<file path="config.mk">
export PLATFORM = asap7
export DESIGN_NAME = rgb_stream_scoreboard_flat
export DESIGN_NICKNAME = d
export VERILOG_FILES = /design/src/rtl/rgb_stream_scoreboard_if.sv /design/src/rtl/rgb_stream_scoreboard.sv /design/src/flat_wrapper.sv
export SDC_FILE = /design/constraint.sdc
export NUM_CORES = 1
export LEC_CHECK = 0
export BUFFER_PORTS_ARGS = -buffer_cell BUFx2_ASAP7_75t_R
export CAP_MARGIN = 15
export CORE_MARGIN = 1.5
export CORE_UTILIZATION = 35
export CORNER = TC
export DETAILED_ROUTE_END_ITERATION = 12
export PLACE_DENSITY = 0.52
export SLEW_MARGIN = 20
export SYNTH_ARGS = -nofsm -noshare
export SYNTH_HDL_FRONTEND = slang
export SYNTH_SLANG_ARGS = --single-unit
</file>
<file path="constraint.sdc">
# times in ps, capacitances in fF
create_clock -name clk_i -period 1160 [get_ports clk_i]
set_input_delay 116 -clock clk_i [delete_from_list [all_inputs] [get_ports clk_i]]
set_output_delay 116 -clock clk_i [all_outputs]
set_load 5 [all_outputs]
</file>
<file path="src/rtl/rgb_stream_scoreboard_if.sv">
// Handshake bundle between a reference-model pusher / DUT monitor and the scoreboard.
// The master drives the expected and observed beats; the slave (scoreboard) returns exp_ready_o.
interface rgb_stream_scoreboard_if #(
    parameter int DW = 27
) ();
    logic          exp_valid_i;
    logic          exp_ready_o;
    logic [DW-1:0] exp_data_i;
    logic          act_valid_i;
    logic          act_ready_i;
    logic [DW-1:0] act_data_i;

    modport master (
        output exp_valid_i, exp_data_i, act_valid_i, act_ready_i, act_data_i,
        input  exp_ready_o
    );

    modport slave (
        input  exp_valid_i, exp_data_i, act_valid_i, act_ready_i, act_data_i,
        output exp_ready_o
    );
endinterface

</file>
<file path="src/rtl/rgb_stream_scoreboard.sv">
// In-order pixel-stream scoreboard: expected-beat FIFO, one-stage compare, saturating result counters.
// Optional RGB_SB_CAPTURE_EN adds capture of the first mismatching pair and its cycle stamp.
module rgb_stream_scoreboard #(
    parameter int NCHAN = 3,
    parameter int CW    = 8,
    parameter int SBW   = 3,
    parameter int DEPTH = 8,
    parameter int TOL   = 3,
    parameter int CNTW  = 16,
    parameter int HALT  = 1,
    localparam int DW   = NCHAN*CW+SBW,
    localparam int AW   = $clog2(DEPTH)
) (
    input  logic                  clk_i,
    input  logic                  rst_ni,
    input  logic                  clear_i,
    rgb_stream_scoreboard_if.slave bus,
    output logic [AW:0]           fill_o,
    output logic [CNTW-1:0]       match_cnt_o,
    output logic [CNTW-1:0]       margin_cnt_o,
    output logic [CNTW-1:0]       mismatch_cnt_o,
    output logic                  underflow_o,
    output logic                  overflow_o,
    output logic                  error_o,
    output logic                  halted_o
`ifdef RGB_SB_CAPTURE_EN
    ,
    output logic [DW-1:0]         err_exp_o,
    output logic [DW-1:0]         err_act_o,
    output logic [31:0]           err_cyc_o
`endif
);
    typedef enum logic {ST_RUN, ST_HALTED} state_t;

    state_t            state_q, state_d;
    logic [DW-1:0]     mem_q [DEPTH];
    logic [AW:0]       wr_q, wr_d, rd_q, rd_d, fill;
    logic              cmp_vld_q, cmp_vld_d;
    logic [DW-1:0]     cmp_exp_q, cmp_exp_d, cmp_act_q, cmp_act_d;
    logic [CNTW-1:0]   match_q, match_d, margin_q, margin_d, mis_q, mis_d;
    logic              uf_q, uf_d, of_q, of_d, err_q, err_d;

    logic              empty, full, act_fire, push, pop, classify, halt_now, run_ok;
    logic              sb_diff, is_mis, is_match, uf_evt, of_evt;
    logic [NCHAN-1:0]  ch_eq, ch_out;

    function automatic logic [CNTW-1:0] sat_inc(input logic [CNTW-1:0] v);
        return (&v) ? v : v + 1'b1;
    endfunction

    // Per-channel absolute difference, one bit wider than the channel so it never wraps.
    generate
        for (genvar gi = 0; gi < NCHAN; gi++) begin : g_chan
            logic [CW:0] e_w, a_w, diff_w;
            assign e_w       = {1'b0, cmp_exp_q[SBW+CW*gi +: CW]};
            assign a_w       = {1'b0, cmp_act_q[SBW+CW*gi +: CW]};
            assign diff_w    = (e_w >= a_w) ? (e_w - a_w) : (a_w - e_w);
            assign ch_eq[gi] = (diff_w == '0);
            assign ch_out[gi] = (diff_w > (CW+1)'(TOL));
        end
    endgenerate

    assign sb_diff  = cmp_exp_q[SBW-1:0] != cmp_act_q[SBW-1:0];
    assign is_mis   = sb_diff | (|ch_out);
    assign is_match = ~is_mis & (&ch_eq);

    assign fill     = wr_q - rd_q;
    assign empty    = (fill == '0);
    assign full     = (fill == (AW+1)'(DEPTH));
    assign act_fire = bus.act_valid_i & bus.act_ready_i;
    assign classify = cmp_vld_q & (state_q == ST_RUN);
    assign halt_now = classify & is_mis & (HALT != 0);
    // The cycle that classifies a halting mismatch already behaves as HALTED, so no beat slips through.
    assign run_ok   = (state_q == ST_RUN) & ~halt_now;
    assign pop      = act_fire & run_ok & ~empty & ~clear_i;
    assign bus.exp_ready_o = ~full | pop;
    assign push     = bus.exp_valid_i & bus.exp_ready_o & ~clear_i;
    assign uf_evt   = act_fire & empty & run_ok;
    assign of_evt   = bus.exp_valid_i & ~bus.exp_ready_o;

    always_comb begin
        state_d   = state_q;
        wr_d      = wr_q;
        rd_d      = rd_q;
        cmp_vld_d = 1'b0;
        cmp_exp_d = cmp_exp_q;
        cmp_act_d = cmp_act_q;
        match_d   = match_q;
        margin_d  = margin_q;
        mis_d     = mis_q;
        uf_d      = uf_q;
        of_d      = of_q;
        err_d     = err_q;
        if (clear_i) begin
            state_d  = ST_RUN;
            wr_d     = '0;
            rd_d     = '0;
            match_d  = '0;
            margin_d = '0;
            mis_d    = '0;
            uf_d     = 1'b0;
            of_d     = 1'b0;
            err_d    = 1'b0;
        end else begin
            if (push) wr_d = wr_q + 1'b1;
            if (pop) begin
                rd_d      = rd_q + 1'b1;
                cmp_vld_d = 1'b1;
                cmp_exp_d = mem_q[rd_q[AW-1:0]];
                cmp_act_d = bus.act_data_i;
            end
            if (classify) begin
                if (is_mis)        mis_d    = sat_inc(mis_q);
                else if (is_match) match_d  = sat_inc(match_q);
                else               margin_d = sat_inc(margin_q);
            end
            if (halt_now) state_d = ST_HALTED;
            if (uf_evt)   uf_d    = 1'b1;
            if (of_evt)   of_d    = 1'b1;
            if (uf_evt || of_evt || (classify && is_mis)) err_d = 1'b1;
        end
    end

    always_ff @(posedge clk_i) begin
        if (push) mem_q[wr_q[AW-1:0]] <= bus.exp_data_i;
    end

    always_ff @(posedge clk_i or negedge rst_ni) begin
        if (!rst_ni) begin
            state_q   <= ST_RUN;
            wr_q      <= '0;
            rd_q      <= '0;
            cmp_vld_q <= 1'b0;
            cmp_exp_q <= '0;
            cmp_act_q <= '0;
            match_q   <= '0;
            margin_q  <= '0;
            mis_q     <= '0;
            uf_q      <= 1'b0;
            of_q      <= 1'b0;
            err_q     <= 1'b0;
        end else begin
            state_q   <= state_d;
            wr_q      <= wr_d;
            rd_q      <= rd_d;
            cmp_vld_q <= cmp_vld_d;
            cmp_exp_q <= cmp_exp_d;
            cmp_act_q <= cmp_act_d;
            match_q   <= match_d;
            margin_q  <= margin_d;
            mis_q     <= mis_d;
            uf_q      <= uf_d;
            of_q      <= of_d;
            err_q     <= err_d;
        end
    end

    assign fill_o         = fill;
    assign match_cnt_o    = match_q;
    assign margin_cnt_o   = margin_q;
    assign mismatch_cnt_o = mis_q;
    assign underflow_o    = uf_q;
    assign overflow_o     = of_q;
    assign error_o        = err_q;
    assign halted_o       = (state_q == ST_HALTED);

`ifdef RGB_SB_CAPTURE_EN
    logic [31:0]   cyc_q, cyc_d, ecyc_q, ecyc_d;
    logic [DW-1:0] eexp_q, eexp_d, eact_q, eact_d;
    logic          cap_q, cap_d;

    always_comb begin
        cyc_d  = cyc_q + 1'b1;
        ecyc_d = ecyc_q;
        eexp_d = eexp_q;
        eact_d = eact_q;
        cap_d  = cap_q;
        if (clear_i) begin
            ecyc_d = '0;
            eexp_d = '0;
            eact_d = '0;
            cap_d  = 1'b0;
        end else if (classify && is_mis && !cap_q) begin
            ecyc_d = cyc_q;
            eexp_d = cmp_exp_q;
            eact_d = cmp_act_q;
            cap_d  = 1'b1;
        end
    end

    always_ff @(posedge clk_i or negedge rst_ni) begin
        if (!rst_ni) begin
            cyc_q  <= '0;
            ecyc_q <= '0;
            eexp_q <= '0;
            eact_q <= '0;
            cap_q  <= 1'b0;
        end else begin
            cyc_q  <= cyc_d;
            ecyc_q <= ecyc_d;
            eexp_q <= eexp_d;
            eact_q <= eact_d;
            cap_q  <= cap_d;
        end
    end

    assign err_exp_o = eexp_q;
    assign err_act_o = eact_q;
    assign err_cyc_o = ecyc_q;
`endif
endmodule
</file>
<file path="src/flat_wrapper.sv">
// flat-port wrapper written by rule: the top's interface ports become plain ports
module rgb_stream_scoreboard_flat 
#(
    parameter int NCHAN = 3,
    parameter int CW    = 8,
    parameter int SBW   = 3,
    parameter int DEPTH = 8,
    parameter int TOL   = 3,
    parameter int CNTW  = 16,
    parameter int HALT  = 1,
    localparam int DW   = NCHAN*CW+SBW,
    localparam int AW   = $clog2(DEPTH)
)
  (clk_i, rst_ni, clear_i, fill_o, match_cnt_o, margin_cnt_o, mismatch_cnt_o, underflow_o, overflow_o, error_o, halted_o, bus_exp_valid_i, bus_exp_data_i, bus_act_valid_i, bus_act_ready_i, bus_act_data_i, bus_exp_ready_o);
  rgb_stream_scoreboard_if bus_i ();
  input  logic clk_i;
  input  logic rst_ni;
  input  logic clear_i;
  output logic [AW:0] fill_o;
  output logic [CNTW-1:0] match_cnt_o;
  output logic [CNTW-1:0] margin_cnt_o;
  output logic [CNTW-1:0] mismatch_cnt_o;
  output logic underflow_o;
  output logic overflow_o;
  output logic error_o;
  output logic halted_o;
  input wire logic [$bits(bus_i.exp_valid_i)-1:0] bus_exp_valid_i;
  input wire logic [$bits(bus_i.exp_data_i)-1:0] bus_exp_data_i;
  input wire logic [$bits(bus_i.act_valid_i)-1:0] bus_act_valid_i;
  input wire logic [$bits(bus_i.act_ready_i)-1:0] bus_act_ready_i;
  input wire logic [$bits(bus_i.act_data_i)-1:0] bus_act_data_i;
  output wire logic [$bits(bus_i.exp_ready_o)-1:0] bus_exp_ready_o;
  assign bus_i.exp_valid_i = bus_exp_valid_i;
  assign bus_i.exp_data_i = bus_exp_data_i;
  assign bus_i.act_valid_i = bus_act_valid_i;
  assign bus_i.act_ready_i = bus_act_ready_i;
  assign bus_i.act_data_i = bus_act_data_i;
  assign bus_exp_ready_o = bus_i.exp_ready_o;
  rgb_stream_scoreboard #(.NCHAN(NCHAN), .CW(CW), .SBW(SBW), .DEPTH(DEPTH), .TOL(TOL), .CNTW(CNTW), .HALT(HALT)) u_core (.clk_i(clk_i), .rst_ni(rst_ni), .clear_i(clear_i), .bus(bus_i), .fill_o(fill_o), .match_cnt_o(match_cnt_o), .margin_cnt_o(margin_cnt_o), .mismatch_cnt_o(mismatch_cnt_o), .underflow_o(underflow_o), .overflow_o(overflow_o), .error_o(error_o), .halted_o(halted_o));
endmodule
</file>
; ---- After elaboration in Yosys (flattened, before gate mapping)
; Memories as Yosys holds them, arrays and structs flattened. A register that Yosys moved wholly into a read port is not among the register bits.
; Index checks and enable logic that the tools add are counted.
[totals]
ram_bits = 216
out_inout_bits = 57
regBits = 88
rom_bits = 0
memories = 1
latchBits = 0
[memory_table]
columns = name, words, word_bits, read_ports, rd_clocked_by_memory_dff, wr, line
row1 = u_core.mem_q, 8, 27, 1, 1, 1, rgb_stream_scoreboard.sv:36  ; logic [DW-1:0] mem_q [DEPTH];
[op_classes]
div = 0
n_lt_le_gt_ge = 6
n_eq_ne = 7
addsub = 12
mux = 33
shift = 0
n_reduce_logical = 26
multipliers = 0
bitwise = 22
[ops]
columns = cell, n
row1 = $mux 16, 14
row2 = $sub 8x8->9, 6
row3 = $add 16x1->16 const B, 3
row4 = $reduce_and 16->1, 3
row5 = $gt 9x2->1 const B, 3
row6 = $logic_not 9->1, 3
row7 = $mux 9, 3
row8 = $ge 8x8->1, 3
row9 = $reduce_bool 2->1, 9
row10 = $mux 4, 4
row11 = $and 1x1->1, 13
row12 = $mux 1, 12
row13 = $ne 2x2->1 const B, 5
row14 = $add 4x1->4 const B, 2
row15 = $reduce_and 4->1, 2
row16 = $not 1->1, 7
row17 = $reduce_and 3->1, 2
row18 = $eq 4x4->1 const B, 1
row19 = $logic_not 4->1, 1
row20 = $sub 4x4->4, 1
row21 = $ne 3x3->1, 1
row22 = $reduce_or 3->1, 1
row23 = $logic_or 1x1->1, 2
row24 = $or 1x1->1, 2
row25 = 3 further kinds, 3

; ---- Logic depth before layout (Yosys ltp)
; Gate-level depths: netlist (run 1).
[depth]
depth_word = 18
ltp_mapped = 18
mapped_depth_nobuf = 14

; ---- Least setup slack after synthesis (run 1)
; Ideal clock, no wire load.
[synth_timing]
kind = reg2out
start = register u_core.wr_q[0]
end = output port bus_exp_ready_o
stages_incl_launch_ff = 16
required_time_ps = 1044.0
t_arrival_ps = 585.4
setup_slack_ps = 458.6
path_cell_list = DFFASRHQNx1 > BUFx2 > BUFx2 > BUFx2 > AND2x2 > FAx1 > INVx1 > FAx1 > OR3x1 > NOR2x1 > INVx1 > AND5x1 > AND3x1 > AO211x2 > BUFx6f > BUFx3
[synth_between]
elab_chain_len = 6
elab_cells_between_ends = 8
classes_between = add/sub: 1 / eq/ne: 1 / bitwise: 5 / reduce/logical: 1
[synth_lines]
columns = element, line
row1 = start: declaration, rgb_stream_scoreboard.sv:37  ; logic [AW:0] wr_q, wr_d, rd_q, rd_d, fill;
row2 = start signal: assignment, rgb_stream_scoreboard.sv:144  ; wr_q <= wr_d;
row3 = $sub 4x4->4 *, rgb_stream_scoreboard.sv:67  ; assign fill = wr_q - rd_q;
row4 = net fill_o[2], flat_wrapper.sv:19  ; output logic [AW:0] fill_o;
row5 = $logic_not 4->1, rgb_stream_scoreboard.sv:68  ; assign empty = (fill == '0);
row6 = $not 1->1, rgb_stream_scoreboard.sv:75  ; assign pop = act_fire & run_ok & ~empty & ~clear_i;
row7 = $and 1x1->1 (2 in series), rgb_stream_scoreboard.sv:75
row8 = $or 1x1->1 *, rgb_stream_scoreboard.sv:76  ; assign bus.exp_ready_o = ~full | pop;
row9 = end: declaration, flat_wrapper.sv:32  ; output wire logic [$bits(bus_i.exp_ready_o)-1:0] bus_exp_ready_o;
; The timed path passes the listed nets; every way through them passes the cells marked *.

; ---- Final worst setup path (run 1)
[layout_timing]
start = register u_core.rd_q[0]
end = register u_core.rd_q[2]
[layout_between]
elab_chain_len = 6
elab_cells_between_ends = 9
classes_between = add/sub: 2 / mux: 2 / bitwise: 3 / reduce/logical: 2
[layout_lines]
columns = element, line
row1 = start: declaration, rgb_stream_scoreboard.sv:37
row2 = start signal: assignment, rgb_stream_scoreboard.sv:145  ; rd_q <= rd_d;
row3 = $sub 4x4->4, rgb_stream_scoreboard.sv:67
row4 = $logic_not 4->1, rgb_stream_scoreboard.sv:68
row5 = $not 1->1, rgb_stream_scoreboard.sv:75
row6 = $and 1x1->1 (2 in series), rgb_stream_scoreboard.sv:75
row7 = $reduce_bool 2->1 (no line), -
; Several ways; a longest one is shown, not always the timed one. The select of a mux whose other input is x is not followed.
; A chain may end at the register's enable or synchronous reset.

==> tab_implementation.tex, run 1 <==
\begin{tabular}{lr}
\hline
Metric & Value \\
\hline
\multicolumn{2}{l}{\textbf{Timing}} \\
Sum of negative setup slack & 0 ps \\
Transition time of the tightest slew-check pin & 249 ps \\
Number of hold violations in the final report & 0 \\
Setup repair after global routing missed its margin & no \\
Max Clock Freq & 1.15 GHz \\
Setup skew after layout & around 11 ps \\
Post-route clock period utilization & around 75\% \\
Min cycle time layout & approximately 870 ps \\
Slew Viols, Final & 0 \\
Relative slew slack & 22.1\% \\
Setup-violating endpoint count in the final report & 0 \\
\multicolumn{2}{l}{\textbf{Route}} \\
Sum of M4 wire segment lengths after detailed routing & 538 um \\
Wire length on M2 & 2.98 mm \\
Number of iterations in the first detailed-routing pass & 4 \\
Count of antenna-violating nets left after detailed routing & 0 \\
DRC & 0 \\
Total Routed Length & 6.78 mm \\
Average routed wire per standard cell & 2.67 um \\
M3 WL & 3.14 mm \\
Via-to-Cell Ratio & 7.75 \\
Starting DRT DRC Count & 431 \\
Via count & a little under 20000 \\
\multicolumn{2}{l}{\textbf{Clocking}} \\
Worst skew pair latency & 95 ps \\
Number of resized instances in the post-cts repair step & 0 \\
Number of clock buffers inserted by TritonCTS & 21 \\
Number of buffers on the longest clock path & 3 \\
Post-CTS Setup Bufs & 0 \\
Clk pin slew, worst setup/hold paths & $\sim$20 ps \\
Hold Buf Count CTS & 0 \\
Number of sinks handled by clock tree synthesis & 331 \\
Clock Tree Root & BUFx8 \\
CTS H-Tree Depth & 1 \\
CTS tree & done \\
\multicolumn{2}{l}{\textbf{Layout}} \\
Final nets & 2328 \\
Area taken by flip-flops and latches & 107 sq um \\
Number of standard cells in the layout, taps in and fillers out & $\sim$2500 \\
Multi-input logic area & 136 sq um \\
Share of layout cells above drive strength 1 & 29.5\% \\
Antenna Cells & 0 \\
Fin util & 38.0\% \\
Fill cell count & 3809 \\
Synth-to-layout area growth & 7.26\% \\
\multicolumn{2}{l}{\textbf{Place}} \\
Detailed Place HPWL & 4.44 mm \\
Total instance count after detailed placement & 2494 \\
Number of buffers added on ports & 116 \\
Final RePlAce weighted congestion & 0.550 \\
\multicolumn{2}{l}{\textbf{Global routing}} \\
All-layer global routing usage & 8.22\% \\
Congestion Overflow GR & 0 \\
Maximum number of pins on one net before global-route repair & 117 \\
Vias in the first global route & 17270 \\
Wire length of the first global-routing pass & 10.1 mm \\
\multicolumn{2}{l}{\textbf{Yosys}} \\
Synth Area per Inst & around 0.13 sq um \\
Flip-flop cell with the highest count after synthesis & DFFHQNx1 \\
Synth warnings & 1 \\
Fraction of synthesized cell area taken by the top area cell type & between 20 and 25\% \\
Share of the yosys chip area belonging to registers & 39.3\% \\
Async S/R FF share, synth & 34.7\% \\
Most used standard cell by instance count after synthesis & INVx1 \\
Cell area after synthesis & 271 sq um \\
Distinct cell type count after synthesis & 51 \\
Number of storage elements in the synthesis netlist & 331 \\
Synth top area cells & DFFHQNx1, DFFASRHQNx1, AO21x2 \\
Number of instances in the synthesized netlist & 2136 \\
Largest area contributor in the netlist & DFFHQNx1 \\
Top cell types by occurrence after synthesis & INVx1, DFFHQNx1, AND3x1 \\
\multicolumn{2}{l}{\textbf{Min path}} \\
Hold-critical path depth & 3 \\
Path type of the worst min-delay path & in2reg \\
\multicolumn{2}{l}{\textbf{Floorplan}} \\
Count of standard-cell rows & 102 \\
Placeable core area & 766 sq um \\
Floorplan die area & 951 sq um \\
Horizontal die dimension & 30.8 um \\
Die outline height & 30.8 um \\
Boundary Pins & 117 \\
Initial core utilization & 35.4\% \\
\multicolumn{2}{l}{\textbf{Outcome}} \\
Run status & completed \\
\multicolumn{2}{l}{\textbf{Power}} \\
Worst IR drop on VDD & 0.00193 V \\
Power density of the placed cells & 5160 nW/um\^{}2 \\
Leakage power of the design & 249 nW \\
Tot Pwr & $\sim$1.5 mW \\
\multicolumn{2}{l}{\textbf{Setup path}} \\
Path depth of the worst reg2reg path & 17 \\
Startpoint Class & register \\
Data arrival time of the worst path & about 940 ps \\
Worst Path Required & 1233 ps \\
Critical Path Sink Type & register \\
Setup Crit Path Kind & reg2reg \\
Critical path fanouts, max & 58 \\
\multicolumn{2}{l}{\textbf{Job}} \\
Max-cap viol count & 0 \\
\hline
\end{tabular}
[critical path, cell delays in order (launching register included)]
cell and delay, ps:
DFFASRHQNx1 56, BUFx3 55, INVx1 26, BUFx3 72
AND2x2 43, FAx1 18, INVx1 20, FAx1 22
XOR2x2 44, XNOR2x2 39, NOR2x1 15, INVx1 9
AND5x1 37, NAND2x2 95, INVx2 78, BUFx3 81
NAND2x1 39, AND3x1 30
[logic make-up after synthesis]
family	Yosys count	share of synthesized area (%)
flops	331	39.3
buf+inv	483	10.4
compound gates	551	22.2
xor+xnor	46	2.73
fa+ha+maj	11	0.586
simple gates	713	24.8
other cells	1	0.0161
[area by class of cell]
type | instances | area share (%)
Clock buffer | 32 | 2.77
Clock inverter | 5 | 0.351
Inverter | 337 | 5.08
Multi-Input combinational cell | 1321 | 46.9
Sequential cell | 331 | 36.6
Tap cell | 256 | 2.57
Tie cell | 115 | 1.73
Timing Repair Buffer | 139 | 3.99
[report_power, final]
group,internal (mW),total (mW),switching (mW)
logic,0.357,0.710,0.352
registers,0.447,0.515,0.0678
clock network,0.147,0.276,0.129
total,0.952,1.50,0.549
[layout by cell type (no fill, tap or decap), types with 10 or more instances in the layout]
cell | netlist | layout
OR4x1 | 11 | 11
OA211x2 | 135 | 135
OAI21x1 | 27 | 27
DFFASRHQNx1 | 115 | 115
INVx1 | 336 | 335
AND3x1 | 177 | 177
NAND2x1 | 170 | 170
BUFx2 | 99 | 118
AND4x1 | 117 | 117
AOI21x1 | 13 | 13
BUFx3 | 13 | 15
OR3x1 | 80 | 80
DFFHQNx1 | 216 | 216
AO21x1 | 135 | 135
NOR2x1 | 24 | 24
AO21x2 | 169 | 169
BUFx16f | 0 | 19
XNOR2x2 | 31 | 31
OR2x2 | 18 | 18
XOR2x2 | 13 | 13
TIEHIx1 | 1 | 115
OA21x2 | 17 | 17
AND2x2 | 77 | 77
NOR3x1 | 10 | 10
AO22x1 | 11 | 11
[metrics by stage]
stage | setup slack [ps] | instance area (sq um) | hold WS (ps)
finish | 292 | 291 | 41.5
CTS | 237 | 290 | 39.0
global route | 261 | 291 | 39.4
global placement | 322 | 280 | 53.6
detailed placement | 311 | 280 | 54.0
floorplan | 459 | 276 | 52.3
[sequential cells by signal, summed over array words and instances, names as in the netlist]
name,cells
u_core.mem_q,216
u_core.cmp_act_q,27
u_core.cmp_exp_q,27
u_core.margin_cnt_o,16
u_core.match_cnt_o,16
u_core.mismatch_cnt_o,16
u_core.rd_q,4
u_core.wr_q,4
u_core.cmp_vld_q,1
u_core.error_o,1
u_core.halted_o,1
u_core.overflow_o,1
u_core.underflow_o,1
[metal layers]
metal	part of all wire (%)	track usage, %	up-vias
M1	-	-	7418
M2	44	21.2	11142
M3	46	15.9	982
M4	7.9	1.88	103
M5	1.7	1.02	0
M6	0	0	0
M7	0	0	-
[worst paths after layout]
check,from,endpoint,slack [ps]
max,u_core.rd_q[0],u_core.rd_q[2],292
min,bus_act_data_i[2],u_core.cmp_act_q[2],41
max reg2reg,u_core.rd_q[0],u_core.rd_q[2],292
min reg2reg,u_core.mem_q[1][19],u_core.mem_q[1][19],54
max in group asynchronous,rst_ni,u_core.cmp_act_q[8],913
min in group asynchronous,rst_ni,u_core.match_cnt_o[3],51
Power figures use the tool's default switching activity.
==> inputs of run 2 (changes only) <==
- ABC_AREA: not set -> 1
- clock period: 1160 -> 860 ps (I/O delays scaled with it)
==> tab_implementation.tex, run 2 <==
\begin{tabular}{lr}
\hline
Metric & Value \\
\hline
\multicolumn{2}{l}{\textbf{Outcome}} \\
Run status & completed (unchanged) \\
\multicolumn{2}{l}{\textbf{Min path}} \\
Path type of the worst min-delay path & in2reg (unchanged) \\
Hold Path End & u\_core.cmp\_act\_q[9] (was u\_core.cmp\_act\_q[2]) \\
Hold-critical path depth & 2 (was 3) \\
Hold wc startpoint & bus\_act\_data\_i[9] (was bus\_act\_data\_i[2]) \\
\multicolumn{2}{l}{\textbf{Timing}} \\
Transition time of the tightest slew-check pin & 238 ps (was 249 ps) \\
Number of hold violations in the final report & 0 (unchanged) \\
Max Clock Freq & 1.37 GHz (was 1.15 GHz) \\
Setup skew after layout & 10.8 ps (was 11.0 ps) \\
Relative slew slack & 25.5\% (was 22.1\%) \\
Post-route clock period utilization & 84.7\% (was 74.8\%) \\
Slew Viols, Final & 0 (unchanged) \\
Sum of negative setup slack & 0 ps (unchanged) \\
Setup-violating endpoint count in the final report & 0 (unchanged) \\
Worst slack on hold paths & 12.2 ps (was 41.5 ps) \\
Setup repair after global routing missed its margin & no (unchanged) \\
Min cycle time layout & 728 ps (was 868 ps) \\
\multicolumn{2}{l}{\textbf{Setup path}} \\
Terminus of the critical flop-to-flop path & u\_core.mem\_q[2][7] (was u\_core.rd\_q[2]) \\
CP max-delay cell & DFFASRHQNx1 (was NAND2x2) \\
Critical Path Sink Type & register (unchanged) \\
Launch instance of the worst register-to-register path & u\_core.cmp\_exp\_q[17] (was u\_core.rd\_q[0]) \\
CP cell instances & XOR2x2, NOR2x1, AOI21x1, OAI21x1, INVx3, NOR2x1, NOR2x1, NOR3x1, NAND2x1, NOR3x1, NAND3x1, AOI21x1, AOI21x1, NOR3x1, BUFx3, BUFx6f, NAND3x1, NAND2x2 (was BUFx3, INVx1, BUFx3, AND2x2, FAx1, INVx1, FAx1, XOR2x2, XNOR2x2, NOR2x1, INVx1, AND5x1, NAND2x2, INVx2, BUFx3, NAND2x1, AND3x1) \\
Data arrival time of the worst path & 812 ps (was 941 ps) \\
Critical path fanouts, max & 47 (was 58) \\
Critical Path Max Stage Delay & 74 ps (was 95 ps) \\
Worst Path Required & 944 ps (was 1233 ps) \\
Setup Crit Path Kind & reg2reg (unchanged) \\
Kind of cell adding the most delay to the critical path & simple AND/OR/NAND/NOR gates (was buffers and inverters) \\
Startpoint Class & register (unchanged) \\
Minimum setup slack among reg-to-reg paths & 132 ps (was 292 ps) \\
Path depth of the worst reg2reg path & 18 (was 17) \\
Buffers plus inverters on the worst setup path & 3 (was 7) \\
\multicolumn{2}{l}{\textbf{Layout}} \\
Synth-to-layout area growth & 5.66\% (was 7.26\%) \\
Final nets & 2661 (was 2328) \\
Max FFs per register & 216 (unchanged) \\
Most frequent cells in the layout & INVx1, OAI21x1, NAND2x1 (was INVx1, DFFHQNx1, AND3x1) \\
Multi-input logic area & 182 sq um (was 136 sq um) \\
Number of standard cells in the layout, taps in and fillers out & 2896 (was 2536) \\
Final non-filler cell area & 342 sq um (was 291 sq um) \\
Area taken by flip-flops and latches & 107 sq um (unchanged) \\
Fill cell count & 4497 (was 3809) \\
Share of layout cells above drive strength 1 & 22.3\% (was 29.5\%) \\
Most common library cell in the layout ignoring fill and taps & INVx1 (unchanged) \\
Antenna Cells & 0 (unchanged) \\
\multicolumn{2}{l}{\textbf{Route}} \\
Wire length on M2 & 3.26 mm (was 2.98 mm) \\
Sum of M4 wire segment lengths after detailed routing & 552 um (was 538 um) \\
Starting DRT DRC Count & 257 (was 431) \\
Number of iterations in the first detailed-routing pass & 4 (unchanged) \\
Via-to-Cell Ratio & 7.38 (was 7.75) \\
Total Routed Length & 7.63 mm (was 6.78 mm) \\
Average routed wire per standard cell & 2.64 um (was 2.67 um) \\
M3 WL & 3.60 mm (was 3.14 mm) \\
Count of antenna-violating nets left after detailed routing & 0 (unchanged) \\
Top routing layer in use & M5 (unchanged) \\
Via count & 21381 (was 19645) \\
DRC & 0 (unchanged) \\
\multicolumn{2}{l}{\textbf{Clocking}} \\
CTS H-Tree Depth & 1 (unchanged) \\
Clock Tree Root & BUFx8 (unchanged) \\
Number of resized instances in the post-cts repair step & 0 (unchanged) \\
Number of clock buffers inserted by TritonCTS & 22 (was 21) \\
Post-CTS Setup Bufs & 0 (unchanged) \\
Number of sinks handled by clock tree synthesis & 331 (unchanged) \\
Number of buffers on the longest clock path & 3 (unchanged) \\
CTS tree & done (unchanged) \\
Clk pin slew, worst setup/hold paths & 15 ps (was 20 ps) \\
Hold Buf Count CTS & 0 (unchanged) \\
Worst skew pair latency & 96 ps (was 95 ps) \\
\multicolumn{2}{l}{\textbf{Yosys}} \\
Synth warnings & 1 (unchanged) \\
Synth top area cells & DFFHQNx1, DFFASRHQNx1, NAND3x1 (was DFFHQNx1, DFFASRHQNx1, AO21x2) \\
Fraction of synthesized cell area taken by the top area cell type & 19.5\% (was 23.2\%) \\
Number of storage elements in the synthesis netlist & 331 (unchanged) \\
Async S/R FF share, synth & 34.7\% (unchanged) \\
Number of instances in the synthesized netlist & 2492 (was 2136) \\
Synth Area per Inst & 0.130 sq um (was 0.127 sq um) \\
Most used standard cell by instance count after synthesis & INVx1 (unchanged) \\
Largest area contributor in the netlist & DFFHQNx1 (unchanged) \\
Share of the yosys chip area belonging to registers & 33.0\% (was 39.3\%) \\
Cell area after synthesis & 323 sq um (was 271 sq um) \\
Distinct cell type count after synthesis & 39 (was 51) \\
Top cell types by occurrence after synthesis & INVx1, OAI21x1, NAND2x1 (was INVx1, DFFHQNx1, AND3x1) \\
Flip-flop cell with the highest count after synthesis & DFFHQNx1 (unchanged) \\
\multicolumn{2}{l}{\textbf{Place}} \\
Total instance count after detailed placement & 2855 (was 2494) \\
Placement-stage cell area & 332 sq um (was 280 sq um) \\
Number of buffers added on ports & 116 (unchanged) \\
Detailed Place HPWL & 4.94 mm (was 4.44 mm) \\
Final RePlAce weighted congestion & 0.563 (was 0.550) \\
\multicolumn{2}{l}{\textbf{Job}} \\
Max-cap viol count & 0 (unchanged) \\
\multicolumn{2}{l}{\textbf{Global routing}} \\
Vias in the first global route & 19304 (was 17270) \\
All-layer global routing usage & 8.06\% (was 8.22\%) \\
Maximum number of pins on one net before global-route repair & 78 (was 117) \\
Congestion Overflow GR & 0 (unchanged) \\
Wire length of the first global-routing pass & 11.4 mm (was 10.1 mm) \\
\multicolumn{2}{l}{\textbf{Power}} \\
Logic gate share of total power & 53.9\% (was 47.3\%) \\
Fraction of power consumed by the clock network & 17.1\% (was 18.4\%) \\
Tot Pwr & 2.29 mW (was 1.50 mW) \\
Sequential cell fraction of total power & 29.0\% (was 34.3\%) \\
Switching Fraction & 43.5\% (was 36.6\%) \\
Cell-internal power & 1.29 mW (was 952 uW) \\
Power density of the placed cells & 6700 nW/um\^{}2 (was 5160 nW/um\^{}2) \\
Worst IR drop on VDD & 0.00213 V (was 0.00193 V) \\
Leakage power of the design & 267 nW (was 249 nW) \\
P\_sw & 996 uW (was 549 uW) \\
\multicolumn{2}{l}{\textbf{Floorplan}} \\
Count of standard-cell rows & 112 (was 102) \\
Horizontal die dimension & 33.4 um (was 30.8 um) \\
Boundary Pins & 117 (unchanged) \\
Placeable core area & 918 sq um (was 766 sq um) \\
Initial core utilization & 35.2\% (was 35.4\%) \\
Floorplan die area & 1120 sq um (was 951 sq um) \\
Die outline height & 33.4 um (was 30.8 um) \\
\hline
\end{tabular}
run 2: cell types whose count changed in the layout (fill, tap and decap cells not counted), sizes merged, moves of 50 or more:
cell / before / now
OA211: 135 / 2
AND2: 77 / 18
INV: 340 / 416
AOI21: 13 / 63
OR3: 80 / 12
OA21: 17 / 205
NOR2: 24 / 114
NAND2: 174 / 339
NAND3: 11 / 230
AND3: 177 / 72
AND4: 117 / 2
AO21: 304 / 101
OAI21: 27 / 283
run 2: how the worst max path moves through the flow:
stage | to | from | cells after the start
final | u_core.mem_q[2][7] | u_core.cmp_exp_q[17] | 18
after global routing | u_core.mem_q[2][8] | u_core.cmp_exp_q[17] | 18
after CTS | u_core.mem_q[3][4] | u_core.cmp_exp_q[17] | 18
after detailed placement | u_core.mem_q[3][4] | u_core.cmp_exp_q[17] | 18
after global placement | u_core.mem_q[2][10] | u_core.cmp_exp_q[17] | 17
after floorplan | u_core.mem_q[2][10] | u_core.rd_q[1] | 18
run 2: routing by layer:
layer / global-route usage (%) / vias up
M1: - / 8122
M2: 20.2 / 12341
M3: 15.9 / 798
M4: 1.71 / 120
M5: 1.44 / 0
M6: 0 / 0
M7: 0 / -
run 2: power by group through the flow:
stage	Sequential, mW	Clock, mW	Combinational (mW)
global route	0.670	0.411	1.30
global placement	0.678	0	1.23
finish	0.665	0.391	1.23
detailed placement	0.679	0	1.24
CTS	0.666	0.397	1.24
floorplan	0.668	0	1.14
run 2: kinds of logic (layout without fill, tap and decap cells):
group,Yosys count,in the layout,share of synthesized area (%)
fa+ha+maj,4,4,0.207
buf+inv,587,596,10.8
compound gates,720,720,24.6
flops,331,331,33.0
simple gates,801,801,29.1
other cells,1,115,0.0135
xor+xnor,48,48,2.39
run 2: area by class of cell:
cell class | count | area share, %
Tap cell | 281 | 2.40
Clock inverter | 6 | 0.213
Sequential cell | 331 | 31.2
Clock buffer | 34 | 2.56
Timing Repair Buffer | 145 | 3.58
Multi-Input combinational cell | 1573 | 53.2
Tie cell | 115 | 1.47
Inverter | 411 | 5.35
run 2: per-stage QoR:
step                      util [%]  setup WS [ps]
after global routing          37.2            116
after global placement        36.1            136
after CTS                     37.2            164
after floorplan                  -            219
after detailed placement      36.1            169
final                         37.2            132
==> inputs of run 3 (changes only) <==
- PLACE_DENSITY: 0.52 -> 0.53
- clock period: 860 -> 660 ps (I/O delays scaled with it)
==> tab_implementation.tex, run 3 (same netlist as run 2, synthesis figures left out) <==
\begin{tabular}{lr}
\hline
Metric & Value \\
\hline
\multicolumn{2}{l}{\textbf{Timing}} \\
Post-route clock period utilization & 95.6\% (was 84.7\%) \\
Worst slack on hold paths & 3.74 ps (was 12.2 ps) \\
Max Clock Freq & 1.59 GHz (was 1.37 GHz) \\
Setup skew after layout & 9.64 ps (was 10.8 ps) \\
Sum of negative setup slack & 0 ps (unchanged) \\
Min cycle time layout & 631 ps (was 728 ps) \\
Number of hold violations in the final report & 0 (unchanged) \\
Setup repair after global routing missed its margin & no (unchanged) \\
Setup-violating endpoint count in the final report & 0 (unchanged) \\
Relative slew slack & 28.4\% (was 25.5\%) \\
Transition time of the tightest slew-check pin & 229 ps (was 238 ps) \\
Slew Viols, Final & 0 (unchanged) \\
\multicolumn{2}{l}{\textbf{Route}} \\
Count of antenna-violating nets left after detailed routing & 0 (unchanged) \\
Via count & 21770 (was 21381) \\
Average routed wire per standard cell & 2.59 um (was 2.64 um) \\
DRC & 0 (unchanged) \\
Via-to-Cell Ratio & 7.39 (was 7.38) \\
Starting DRT DRC Count & 285 (was 257) \\
Number of iterations in the first detailed-routing pass & 6 (was 4) \\
Total Routed Length & 7.64 mm (was 7.63 mm) \\
\multicolumn{2}{l}{\textbf{Floorplan}} \\
Horizontal die dimension & 33.4 um (unchanged) \\
Floorplan die area & 1120 sq um (unchanged) \\
Count of standard-cell rows & 112 (unchanged) \\
Initial core utilization & 35.2\% (unchanged) \\
Boundary Pins & 117 (unchanged) \\
Die outline height & 33.4 um (unchanged) \\
Placeable core area & 918 sq um (unchanged) \\
\multicolumn{2}{l}{\textbf{Setup path}} \\
Crit. Startpoint & u\_core.cmp\_exp\_q[25] (was u\_core.cmp\_exp\_q[17]) \\
Launch instance of the worst register-to-register path & u\_core.cmp\_exp\_q[25] (was u\_core.cmp\_exp\_q[17]) \\
Worst Path Required & 744 ps (was 944 ps) \\
Terminus of the critical flop-to-flop path & u\_core.mem\_q[4][2] (was u\_core.mem\_q[2][7]) \\
Critical path fanouts, max & 34 (was 47) \\
Minimum setup slack among reg-to-reg paths & 29 ps (was 132 ps) \\
Path depth of the worst reg2reg path & 21 (was 18) \\
Data arrival time of the worst path & 715 ps (was 812 ps) \\
Startpoint Class & register (unchanged) \\
Critical Path Sink Type & register (unchanged) \\
Setup Crit Path Kind & reg2reg (unchanged) \\
\multicolumn{2}{l}{\textbf{Min path}} \\
Path type of the worst min-delay path & in2async (was in2reg) \\
\multicolumn{2}{l}{\textbf{Job}} \\
Max-cap viol count & 0 (unchanged) \\
\multicolumn{2}{l}{\textbf{Layout}} \\
Synth-to-layout area growth & 7.05\% (was 5.66\%) \\
Final non-filler cell area & 346 sq um (was 342 sq um) \\
Antenna Cells & 0 (unchanged) \\
Most frequent cells in the layout & INVx1, OAI21x1, NAND2x1 (unchanged) \\
Most common library cell in the layout ignoring fill and taps & INVx1 (unchanged) \\
Number of standard cells in the layout, taps in and fillers out & 2947 (was 2896) \\
Max FFs per register & 216 (unchanged) \\
Share of layout cells above drive strength 1 & 23.7\% (was 22.3\%) \\
Final nets & 2712 (was 2661) \\
\multicolumn{2}{l}{\textbf{Global routing}} \\
All-layer global routing usage & 8.07\% (was 8.06\%) \\
Maximum number of pins on one net before global-route repair & 116 (was 78) \\
Congestion Overflow GR & 0 (unchanged) \\
Vias in the first global route & 19922 (was 19304) \\
Wire length of the first global-routing pass & 11.4 mm (about the same) \\
\multicolumn{2}{l}{\textbf{Clocking}} \\
Number of sinks handled by clock tree synthesis & 331 (unchanged) \\
CTS H-Tree Depth & 1 (unchanged) \\
Clock Tree Root & BUFx8 (unchanged) \\
Worst skew pair latency & 95 ps (was 96 ps) \\
Clk pin slew, worst setup/hold paths & 16 ps (was 15 ps) \\
Number of buffers on the longest clock path & 3 (unchanged) \\
Number of resized instances in the post-cts repair step & 0 (unchanged) \\
Number of clock buffers inserted by TritonCTS & 22 (unchanged) \\
CTS tree & done (unchanged) \\
\multicolumn{2}{l}{\textbf{Power}} \\
Power density of the placed cells & 8750 nW/um\^{}2 (was 6700 nW/um\^{}2) \\
Worst IR drop on VDD & 0.00322 V (was 0.00213 V) \\
Leakage power of the design & 274 nW (was 267 nW) \\
\multicolumn{2}{l}{\textbf{Place}} \\
Placement-stage cell area & 334 sq um (was 332 sq um) \\
Number of buffers added on ports & 116 (unchanged) \\
Detailed Place HPWL & 4.97 mm (was 4.94 mm) \\
Final RePlAce weighted congestion & 0.586 (was 0.563) \\
Total instance count after detailed placement & 2884 (was 2855) \\
\multicolumn{2}{l}{\textbf{Outcome}} \\
Run status & completed (unchanged) \\
\hline
\end{tabular}
-- run 3: cell count changes in the layout (fill, tap and decap cells not counted), sizes merged --
cell,change
BUF,+51
-- run 3: per-stage QoR --
stage                     setup slack, ps  total power, mW  util [%]
after floorplan                      19.4             2.35         -
after global placement               47.8             2.49      36.4
after detailed placement             43.1             2.51      36.4
after CTS                            17.2             3.04      37.7
after global routing                0.417             3.15      37.7
final                                29.3             3.03      37.7
-- run 3: cell type report --
class / instances / area, sq um
Clock inverter: 6 / 0.758
Sequential cell: 331 / 107
Tie cell: 115 / 5.03
Fill cell: 4453 / 572
Multi-Input combinational cell: 1573 / 182
Inverter: 411 / 18.3
Tap cell: 281 / 8.19
Timing Repair Buffer: 196 / 16.1
Clock buffer: 34 / 9.35
-- run 3: worst max path at each step --
| stage | end | slack [ps] | cells past startpoint |
|---|---|---|---|
| floorplan | u_core.mem_q[2][10] | 19 | 18 |
| finish | u_core.mem_q[4][2] | 29 | 21 |
| CTS | bus_exp_ready_o | 17 | 15 |
| global placement | u_core.mem_q[3][8] | 48 | 21 |
| global route | u_core.mem_q[4][2] | 0.4 | 21 |
| detailed placement | u_core.mem_q[5][22] | 43 | 19 |
-- run 3: power by group --
part           leakage (nW)  total (mW)  switching (mW)  internal [mW]
Sequential             65.9       0.863          0.0876          0.776
Clock                  15.2       0.535           0.232          0.303
Combinational           192        1.63           0.990          0.639
-- run 3: per-layer routing --
metal  track usage (%)  vias up  routed length (um)
M4                1.60      131                 581
M5                1.54        0                 219
M3                16.9      902                3780
M7                   0        -                   0
M2                19.0    12514                3060
M6                   0        0                   0
M1                   -     8223                   -
-- run 3: worst max-delay path: stages (launching register included) --
cell         delay, ps
DFFASRHQNx1         72
INVx1               32
NOR2x1              23
NOR2x2              23
NAND2x1             12
INVx1               16
NAND2x1             15
OAI21x1             51
INVx3               29
NAND2x2             19
NAND2x2             14
XNOR2x1             22
NAND2x1             14
NOR2x1              15
NAND3x1             34
AOI21x1             25
AOI21x1             26
NOR3x1              23
BUFx6f              31
BUFx6f              36
NAND3x1             42
NAND2x2             12
-- run 3: timing repair --
action	4_1_cts	5_1_grt
endpoints found under the setup margin	0	4
endpoints found under the hold margin	22	0
setup buffers	0	1
hold buffers	22	0
